--- src/rtl/lab7_seq_det.sv ---
// lab7_seq_det -- serial pattern detector with a loadable pattern.
//
// Serial bits are shifted into a PAT_W-bit history register. A fill counter
// tracks how many valid bits the history holds. found pulses for one cycle
// after the edge that accepted a completing bit. The overlap input selects
// whether the bits of a match may also start the next match.
//
// Optional feature: define SEQDET_COUNT_EN to add the match_cnt output. It is
// a saturating count of matches, cleared on reset and on load. Without the
// macro, the port and its logic are absent.
module lab7_seq_det #(
  parameter int               PAT_W   = 4,
  parameter logic [PAT_W-1:0] RST_PAT = 4'b1101,
  parameter int               CNT_W   = 8
) (
  input  logic             clock,
  input  logic             rst_n,
  input  logic             load,
  input  logic [PAT_W-1:0] pat_in,
  input  logic             overlap,
  input  logic             d_valid,
  input  logic             d_in,
  output logic             found
`ifdef SEQDET_COUNT_EN
  ,
  output logic [CNT_W-1:0] match_cnt
`endif
);

  // The fill counter must be able to hold PAT_W itself, not only PAT_W-1.
  localparam int               FILL_W = $clog2(PAT_W + 1);
  localparam logic [FILL_W-1:0] FULL  = FILL_W'(PAT_W);

  logic [PAT_W-1:0]  pattern;
  logic [PAT_W-1:0]  history;
  logic [FILL_W-1:0] fill;

  logic              accept;
  logic [PAT_W-1:0]  history_next;
  logic [FILL_W-1:0] fill_next;
  logic              match;

  // Compute the post-shift history and fill for this edge, and decide whether they complete a match.
  always_comb begin
    // NOTE: every always_comb output gets a default first, so no path can leave it unassigned and infer a latch.
    accept       = 1'b0;
    history_next = history;
    fill_next    = fill;
    match        = 1'b0;

    accept       = d_valid & ~load;
    history_next = {history[PAT_W-2:0], d_in};
    fill_next    = (fill == FULL) ? fill : fill + 1'b1;
    match        = accept && (fill_next == FULL) && (history_next == pattern);
  end

  // Update the pattern, history, fill and found registers. Load wins over data, and only the completing edge samples overlap.
  always_ff @(posedge clock or negedge rst_n) begin
    if (!rst_n) begin
      pattern <= RST_PAT;
      history <= '0;
      fill    <= '0;
      found   <= 1'b0;
    end else if (load) begin
      // NOTE: sequential state uses non-blocking assignments, so every register updates from values sampled before this edge.
      pattern <= pat_in;
      fill    <= '0;
      found   <= 1'b0;
    end else if (accept) begin
      history <= history_next;
      fill    <= (match && !overlap) ? '0 : fill_next;
      found   <= match;
    end else begin
      found   <= 1'b0;
    end
  end

`ifdef SEQDET_COUNT_EN
  // Count matches since reset or load. The count holds at all-ones instead of wrapping.
  always_ff @(posedge clock or negedge rst_n) begin
    if (!rst_n) begin
      match_cnt <= '0;
    end else if (load) begin
      match_cnt <= '0;
    end else if (match && (match_cnt != {CNT_W{1'b1}})) begin
      match_cnt <= match_cnt + 1'b1;
    end
  end
`endif

endmodule

--- config.mk ---
export PLATFORM = ihp-sg13g2
export DESIGN_NAME = lab7_seq_det
export DESIGN_NICKNAME = d
export VERILOG_FILES = /design/src/rtl/lab7_seq_det.sv
export SDC_FILE = /design/constraint.sdc
export NUM_CORES = 1
export LEC_CHECK = 0
export BUFFER_PORTS_ARGS = -buffer_cell sg13g2_buf_2
export CAP_MARGIN = 20
export CORE_AREA = 18 18 81 84
export CTS_CLUSTER_DIAMETER = 80
export DETAILED_ROUTE_END_ITERATION = 6
export DIE_AREA = 0 0 99 102
export GPL_ROUTABILITY_DRIVEN = 0
export RECOVER_POWER = 100
export SLEW_MARGIN = 20
export SYNTH_ARGS = -nofsm -noshare
export SYNTH_HDL_FRONTEND = slang
export SYNTH_SLANG_ARGS = --single-unit
--- constraint.sdc ---
create_clock -name clock -period 1.15 [get_ports clock]
set_clock_uncertainty 0.05 [all_clocks]
set_input_delay 0.23 -clock clock [delete_from_list [all_inputs] [get_ports clock]]
set_output_delay 0.23 -clock clock [all_outputs]
set_load 0.05 [all_outputs]
Yosys cells after proc, flatten, opt, wreduce, memory -nomap -nowiden
Index checks and enable logic that the tools add are counted.
{ "totals": {"input_bits": 10, "wordCells": 22, "regBits": 11, "out_inout_bits": 1} }
{ "op_classes": {"add_sub_neg": 1, "n_eq_ne": 3, "n_bitwise": 2, "reduce_logical": 6, "mux": 6} }
{ "ops": {"columns": ["cell", "count"], "rows": [
  ["2-to-1 mux 3 bit", 4],
  ["== test 3 bit, second input constant", 2],
  ["== test 4 bit", 1],
  ["adder 3 x 1 -> 3 bit, second input constant", 1],
  ["logical AND 1 bit", 3],
  ["2-to-1 mux 1 bit", 2],
  ["AND reduction 2 bit", 1],
  ["nonzero test 2 bit", 1],
  ["AND 1 bit", 1],
  ["zero test 1 bit", 1],
  ["NOT 1 bit", 1]
]} }

Logic depth before layout (Yosys ltp)
Gate-level depths: netlist of run 1.
{ "depth": {"ltp_word": 9, "depth_mapped": 4, "depth_no_buf": 4} }

Least setup slack after synthesis of run 1
No wires, ideal clock.
{ "synth_timing": {"path_type": "reg2reg", "startpoint": "reg fill[0]", "endpoint": "reg fill[2]", "period_less_slack_ns": 0.797, "required_time_ns": 0.978, "n_path_buf": 0, "setup_ns": 0.122, "t_arrival_ns": 0.625, "slack_ns": 0.353, "path_stages_with_launch": 5, "path_cell_list": "dfrbpq_1 xnor2_1 nand4_1 nor3_2 o21ai_1"} }
{ "synth_via": {"elab_chain_len": 9, "elab_cells_between_ends": 10, "cone_classes": "1 x add/sub; 2 x eq/ne; 4 x mux; 3 x reduce/logical"} }
{ "synth_rtl": {"columns": ["element", "line", "text"], "rows": [
  ["start, declared", "36", "logic [FILL_W-1:0] fill;"],
  ["start signal, assigned", "71", "fill <= (match && !overlap) ? '0 : fill_next;"],
  ["adder 3 x 1 -> 3 bit or == test 3 bit (tied branches)", "53", "fill_next = (fill == FULL) ? fill : fill + 1'b1;"],
  ["2-to-1 mux 3 bit (*)", "53", null],
  ["== test 3 bit", "54", "match = accept && (fill_next == FULL) && (history_next == pattern);"],
  ["logical AND 1 bit (2 in a row)", "54", null],
  ["logical AND 1 bit", "71", null],
  ["2-to-1 mux 3 bit (*)", "71", null],
  ["2-to-1 mux 3 bit (*)", "69", "end else if (accept) begin"],
  ["2-to-1 mux 3 bit (*)", "64", "end else if (load) begin"]
]} }
Every way passes the cells marked *; elsewhere a longest branch is shown, timed or not. The select of a mux whose other input is x is not followed.
A chain may end at the register's enable or synchronous reset.

Worst setup path in the final report of run 1
Same ends and word-level chain as after synthesis.

==> results of run 1 <==
[path summary, 6_finish.rpt]
check,from,to
min in group asynchronous,rst_n,pattern[3]
max in group asynchronous,rst_n,history[2]
worst max-delay path,fill[0],fill[2]
worst min register to register,pattern[3],pattern[3]
worst max register to register,fill[0],fill[2]
worst min-delay path,pat_in[2],pattern[2]
[flip-flops by register name (all words and copies together), names as in the netlist]
register / count
pattern: 4
fill: 3
history: 3
found: 1
[worst reg2reg max path: stages, from the launching register on]
cell,delay (ps)
dfrbpq_1,250
xnor2_1,120
nand4_1,170
nor3_2,110
o21ai_1,60
[stage by stage]
stage                     instances  util, %  instance area [sq um]  setup WS, ps  hold WS (ps)
after global placement           56     25.4                   1020           272           260
after floorplan                  45        -                    927           353           239
after CTS                        60     26.2                   1050           284           121
final                            60     25.9                   1040           288           129
after detailed placement         56     25.4                   1020           265           254
after global routing             60     25.9                   1040           216           118
[report_power, final]
| group | internal, mW | switching, mW | total [mW] |
|---|---|---|---|
| Sequential | 0.558 | 0.0219 | 0.580 |
| Combinational | 0.0473 | 0.0309 | 0.0783 |
| Clock | 0.0549 | 0.0853 | 0.140 |
| Total | 0.661 | 0.138 | 0.799 |
[cells in the mapped netlist]
master	n	area, sq um
nor2_2	1	10.9
nor2b_1	1	9.07
a21oi_1	4	36.3
nand4_1	1	10.9
buf_4	1	14.5
mux2_1	2	36.3
mux2_2	2	39.9
xnor2_1	3	43.5
nor2_1	5	36.3
nor3_2	1	16.3
nand2_1	3	21.8
nor3_1	2	18.1
inv_1	1	5.44
nand3b_1	1	12.7
xor2_1	4	58.1
dfrbpq_1	11	539
o21ai_1	2	18.1
[cells by family (layout without fill, tap and decap cells)]
family                 Yosys count  count (layout)  synth area share [%]
multiplexers                     4               4                  8.22
AO/OA/AOI/OAI                    6               6                  5.87
buffers and inverters            2              17                  2.15
XOR/XNOR                         7               7                  11.0
flip-flops                      11              11                  58.1
AND/OR/NAND/NOR                 15              15                  14.7
[area by class of cell]
class | count | area (sq um) | share of cell area, %
clock inverters | 1 | 5.44 | 0.524
repair buffers | 12 | 98.0 | 9.42
inverters | 1 | 5.44 | 0.524
multi-input cells | 32 | 365 | 35.1
flip-flops and latches | 11 | 539 | 51.8
clock buffers | 3 | 27.2 | 2.62
[routing by layer]
layer / wire length, microns / part of all wire [%] / vias to the layer above / global-route usage, %
Metal1: - / - / 190 / -
Metal2: 674 / 48 / 158 / 5.12
Metal3: 692 / 49 / 5 / 4.01
Metal4: 42 / 3.0 / 0 / 0
Metal5: 0 / 0 / - / 0
==> metrics, run 1 <==
vias in the first global route 383; WP buf/inv 0; hpwl dp 1120 microns; # diodes 0; vias per inst 5.88; Final Critical Period 862 ps; CP cell instances xnor2_1 > nand4_1 > nor3_2 > o21ai_1; Power Density 769 mW/mm^2; register area share after synthesis 58.1%; status finished, final reports clean; CP Launch Type flip-flop; Clock Latency Late Sink 170 ps; height of the chip 102 microns; Wirelength per Cell 23.5 microns; flop-to-flop setup slack 290 ps; Rel. slew slack 91.0%; Top delay family on crit path simple AND/OR/NAND/NOR gates; Worst VDD drop 1.87 mV; Area Overhead vs Synth 12.1%; class of the worst hold path in2reg; CTS tree done; Crit. End Element flip-flop; slowest CP cell dfrbpq_1; Die Wd 99 microns; period utilisation layout 75.0%; Iteration-0 DRC Markers 73; leakage 188 nW; CTS max path bufs 2; DR vias 353; Core Area 0.00401 sq mm; syn nets 55; Distinct cells, synth 17; initial antenna violation count 0; post-cts resize count 0; initial core utilization 23.1%; synthesized flop and latch total 11; Final Hold Violating Endpoints 0; final wirelength 1410 microns; GRT Util Overall 2.26%; Arrival @ worst endpoint 880 ps; most frequent cells in the layout dfrbpq_1 (11), buf_2 (9), nor2_1 (6), buf_1 (6); WP depth 4; total power 799 uW; final setup TNS 0 ps; Clock transition at path regs 70 ps; unrepaired setup endpoints after global routing no; hold depth 2; CP peak stage delay 250 ps; largest net degree at the start of global routing 9; io pins 11; r2r worst-path depth 4; Filler cells 282; total CTS buffers 3; Mean Syn Cell Area 20.6 sq um; Critical Path RT 1160 ps; number of setup buffers added after CTS 0; mapped cell area 927 sq um; Final nets 71; CTS sink cnt 11; die area 0.0101 sq mm; Final Max Slew Viols 0; slew at the pin closest to its max-slew limit 227 ps; Hold Buf Count CTS 0; fmax 1160 MHz; synth warn 1; DRC viols 0; # setup viols final 0; Max Cap Violations 0; CTS root buffer buf_2; tap cell count 0; total global routing overflow 0; max-fanout violation count 0; layout cell share with drive strength beyond 1 20.0%; Setup CP Type reg2reg; Syn Inst Count 45; DRT Pass-1 Iters 2; commonest non-fill, non-tap cell in the layout dfrbpq_1; H-tree levels 1; critical path fanouts, max 6; FP Rows 17; global-route wire length before repair 2270 microns; DRT antenna net count 0; port bufs 10
Power figures use the tool's default switching activity.
==> run 2, diff against run 1 <==
ABC_AREA = 1   (was unset)
clock period = 0.8 ns   (was 1.15 ns; I/O delays follow)
==> metrics, run 2 <==
status finished, final reports clean; syn nets 70; unrepaired setup endpoints after global routing yes; GRT Util Overall 2.48%; CTS root buffer buf_2; vias in the first global route 476; global-route wire length before repair 2620 microns; Top Registers pattern: 4 flops, fill: 3 flops, history: 3 flops; Area Overhead vs Synth 15.6%; Final Max Slew Viols 0; r2r worst-path depth 6; Iteration-0 DRC Markers 16; Synth top area share 54.0%; synth top area cells dfrbpq_1 (54%), nand2_1 (8.7%), nor2_1 (7.3%), a21oi_1 (4.5%), buf_16 (4.5%); fin util 28.8%; FF-to-FF End fill[2]; period utilisation layout 98.5%; total global routing overflow 0; # diodes 0; DRC viols 0; flop-to-flop setup slack 10 ps; largest register by flop count pattern; Final Critical Period 788 ps; io pins 11; DP Worst Slack -14.0 ps; critical path fanouts, max 2; synth warn 1; initial antenna violation count 0; non-filler cells, final 82; Arrival @ worst endpoint 790 ps; layout cell share with drive strength beyond 1 24.4%; Critical Path RT 810 ps; FF-to-FF Start pattern[2]; Clock Latency Late Sink 160 ps; CP Launch Type flip-flop; Syn Inst Count 60; top-count cell post-synth nand2_1; final wirelength 1580 microns; total CTS buffers 3; Mean Syn Cell Area 16.6 sq um; CTS sink cnt 11; tap cell count 0; Max Cap Violations 0; Setup CP Type reg2reg; total power 1.14 mW; DP Cell Count 78; max-fanout violation count 0; Critical Path Sink fill[2]; Die Wd 99 microns; Synth Flop Type dfrbpq_1; slew at the pin closest to its max-slew limit 224 ps; DRT antenna net count 0; Core Area 0.00401 sq mm; Rel. slew slack 91.1%; port bufs 10; vias per inst 5.18; Worst VDD drop 3.61 mV; class of the worst hold path in2reg; setup ws final 12.4 ps; synthesized flop and latch total 11; fmax 1270 MHz; Power Density 984 mW/mm^2; Yosys top cell by area dfrbpq_1; final setup TNS 0 ps; register area share after synthesis 54.0%; leakage 180 nW; Crit. Startpoint pattern[2]; most frequent cells in the layout buf_2 (11), buf_1 (11), nor2_1 (10); Crit. End Element flip-flop; largest net degree at the start of global routing 9; hpwl dp 1300 microns; max FFs per register 4; DR vias 425; DRT Pass-1 Iters 4; Distinct cells, synth 15; Synth top cells by count nand2_1 (12), dfrbpq_1 (11), nor2_1 (10); H-tree levels 1; Final nets 93; initial core utilization 24.9%; Clock transition at path regs 60 ps; CTS max path bufs 2; mapped cell area 998 sq um; Final Hold Violating Endpoints 0; Wirelength per Cell 19.2 microns; CTS tree done; height of the chip 102 microns; FP Rows 17; # setup viols final 0; die area 0.0101 sq mm
[run 2: cell count changes in the layout (fill, tap and decap cells not counted), moves of 2 or more]
cell,change
nand2_1,+6
buf_1,+5
inv_1,+5
nor2_1,+4
dfrbpq_1,-3
dfrbpq_2,+3
nand2_2,+3
o21ai_1,+3
xor2_1,-3
and3_1,+2
buf_2,+2
mux2_2,-2
nor3_1,-2
[run 2: how the worst min path moves through the flow]
stage                          from          to  slack [ps]  depth (start not counted)
after floorplan           pat_in[0]  pattern[0]         180                          1
after global placement    pat_in[0]  pattern[0]         240                          2
after detailed placement  pat_in[3]  pattern[3]         250                          2
after CTS                 pat_in[2]  pattern[2]          60                          2
after global routing      pat_in[3]  pattern[3]          50                          2
final                     pat_in[2]  pattern[2]          70                          2
[run 2: cell families after synthesis]
logic type | after synthesis | synth area share (%)
AOI/OAI and AO/OA | 10 | 9.09
xor gates and xnor gates | 3 | 4.36
buffers and inverters | 8 | 8.55
DFF | 11 | 54.0
muxes | 1 | 1.82
and+or+nand+nor | 27 | 22.2
[run 2: routing by layer]
metal,wire length [microns],part of all wire (%),up-vias,GRT usage [%]
Metal4,17,1.1,0,0
Metal2,767,49,181,5.17
Metal5,0,0,-,0
Metal3,792,50,2,4.76
Metal1,-,-,242,-
[run 2: area by class of cell]
class,instances,area (sq um)
clock buffers,3,27.2
clock inverters,1,5.44
fillers,285,2860
inverters,7,39.9
multi-input cells,41,385
flip-flops and latches,11,544
repair buffers,19,152
[run 2: critical path, stage by stage, from the launching register on]
cell and delay (ps):
dfrbpq_1 220, xor2_1 110, nand2_1 70, nor2_2 70, nand3_1 70, nand2_1 50
nand2_2 40
[run 2: timing repair]
action                     in CTS  in global routing
resized for setup               4                  3
pin swaps                       1                  3
setup endpoints to repair       2                  2
setup buffers                   0                  0
hold buffers                    0                  0
hold endpoints to repair        0                  0
[run 2: power by group]
part | switching [mW] | internal (mW)
Combinational | 0.0669 | 0.0601
Clock | 0.113 | 0.0787
Sequential | 0.0217 | 0.795
Total | 0.201 | 0.934
[run 2: through the flow]
step	instance area (sq um)	hold slack [ps]
finish	1150	69.5
floorplan	998	182
global placement	1120	241
detailed placement	1120	247
CTS	1160	63.4
global route	1150	51.8
==> run 3, diff against run 2 <==
PLACE_DENSITY = 0.41   (was unset)
==> metrics, run 3 (same netlist as run 2, synthesis figures left out) <==
FP Rows 17; Finished Cell Area 0.00118 sq mm; period utilisation layout 98.7%; initial core utilization 24.9%; hpwl dp 1290 microns; Top Registers pattern: 4 flops, fill: 3 flops, history: 3 flops; crit-path most repeated cell nand2_1; initial antenna violation count 0; Clock transition at path regs 70 ps; layout cell share with drive strength beyond 1 28.6%; max-fanout violation count 0; # setup viols final 0; most frequent cells in the layout buf_1 (13), buf_2 (11), nand2_1 (9); class of the worst hold path in2reg; vias per inst 4.98; Setup CP Type reg2reg; GRT Util Overall 2.50%; total global routing overflow 0; DRT Pass-1 Iters 2; die area 0.0101 sq mm; Crit. End Element flip-flop; max FFs per register 4; Area Overhead vs Synth 18.4%; status finished, final reports clean; CTS tree done; io pins 11; Final Critical Period 790 ps; vias in the first global route 478; CP Launch Type flip-flop; Rel. slew slack 92.1%; port bufs 10; Filler cells 282; tap cell count 0; Final nets 95; Clock Latency Late Sink 170 ps; total CTS buffers 3; # diodes 0; CTS sink cnt 11; setup ws final 10.3 ps; largest net degree at the start of global routing 9; Core Area 0.00401 sq mm; fmax 1270 MHz; Hold Buf Count CTS 0; Final Max Slew Viols 0; Worst VDD drop 3.61 mV; critical path fanouts, max 3; final wirelength 1590 microns; CTS root buffer buf_2; DP Worst Slack -16.2 ps; Iteration-0 DRC Markers 12; commonest non-fill, non-tap cell in the layout buf_1; height of the chip 102 microns; slew at the pin closest to its max-slew limit 198 ps; CTS max path bufs 2; Arrival @ worst endpoint 810 ps; Max Cap Violations 0; slowest CP cell dfrbpq_2; CP peak stage delay 210 ps; Die Wd 99 microns; Final Hold Violating Endpoints 0; CP cell instances xnor2_1 > nand2_1 > nor2_2 > nand3_1 > nand2_1 > nand2_1; global-route wire length before repair 2660 microns; Wirelength per Cell 18.9 microns; DRC viols 0; H-tree levels 1; Power Density 980 mW/mm^2; Critical Path RT 820 ps; largest register by flop count pattern; Post-DP Area 0.00113 sq mm; DRT antenna net count 0; DR vias 418; unrepaired setup endpoints after global routing yes; leakage 179 nW
-- run 3: cell types whose count changed in the layout (fill, tap and decap cells not counted), sizes merged --
cell  before  now
buf       22   24
-- run 3: repair_timing --
item	4_1_cts	5_1_grt
setup buffers	0	1
pin swaps	3	3
resized for setup	5	5
endpoints found under the setup margin	1	2
-- run 3: final timing paths --
kind                            cells after the start          to        from  slack (ps)
max in group asynchronous                           2  pattern[0]       rst_n         220
worst max-delay path                                6     fill[2]     fill[0]          10
min in group asynchronous                           1     fill[1]       rst_n         210
worst min-delay path                                2  pattern[2]   pat_in[2]          60
worst min register to register                      2  pattern[2]  pattern[2]         270
worst max register to register                      6     fill[2]     fill[0]          10
-- run 3: area by class of cell --
type                            count  area (sq um)  share of cell area [%]
Clock buffer                        3          27.2                    2.30
Clock inverter                      1          5.44                   0.461
Inverter                            7          41.7                    3.53
Sequential cell                    11           544                    46.1
Multi-Input combinational cell     41           396                    33.5
Timing Repair Buffer               21           167                    14.1
-- run 3: routing by layer --
metal	vias up	GRT usage (%)	wire, microns
Metal2	169	6.35	898
Metal4	0	0	10
Metal5	-	0	0
Metal3	4	3.90	678
Metal1	245	-	-
-- run 3: stage by stage --
| stage | utilization (%) | hold slack (ps) | cells | setup TNS [ps] | power [mW] |
|---|---|---|---|---|---|
| final | 29.5 | 56.6 | 84 | 0 | 1.16 |
| after global routing | 29.5 | 40.5 | 84 | -63.2 | 1.22 |
| after CTS | 29.5 | 49.5 | 83 | 0 | 1.17 |
| after detailed placement | 28.3 | 243 | 79 | -16.2 | 0.959 |
| after global placement | 28.3 | 241 | 79 | -29.3 | 0.958 |
| after floorplan | - | 182 | 60 | 0 | 0.905 |
-- run 3: critical path, delay by kind of cell (launching register included) --
kind,cells,cell delay [ps]
DFF,1,210
and+or+nand+nor,5,310
xor gates and xnor gates,1,100
-- run 3: report_power, final --
| group | internal (mW) | switching, mW |
|---|---|---|
| logic | 0.0647 | 0.0708 |
| clock network | 0.0790 | 0.125 |
| registers | 0.795 | 0.0226 |
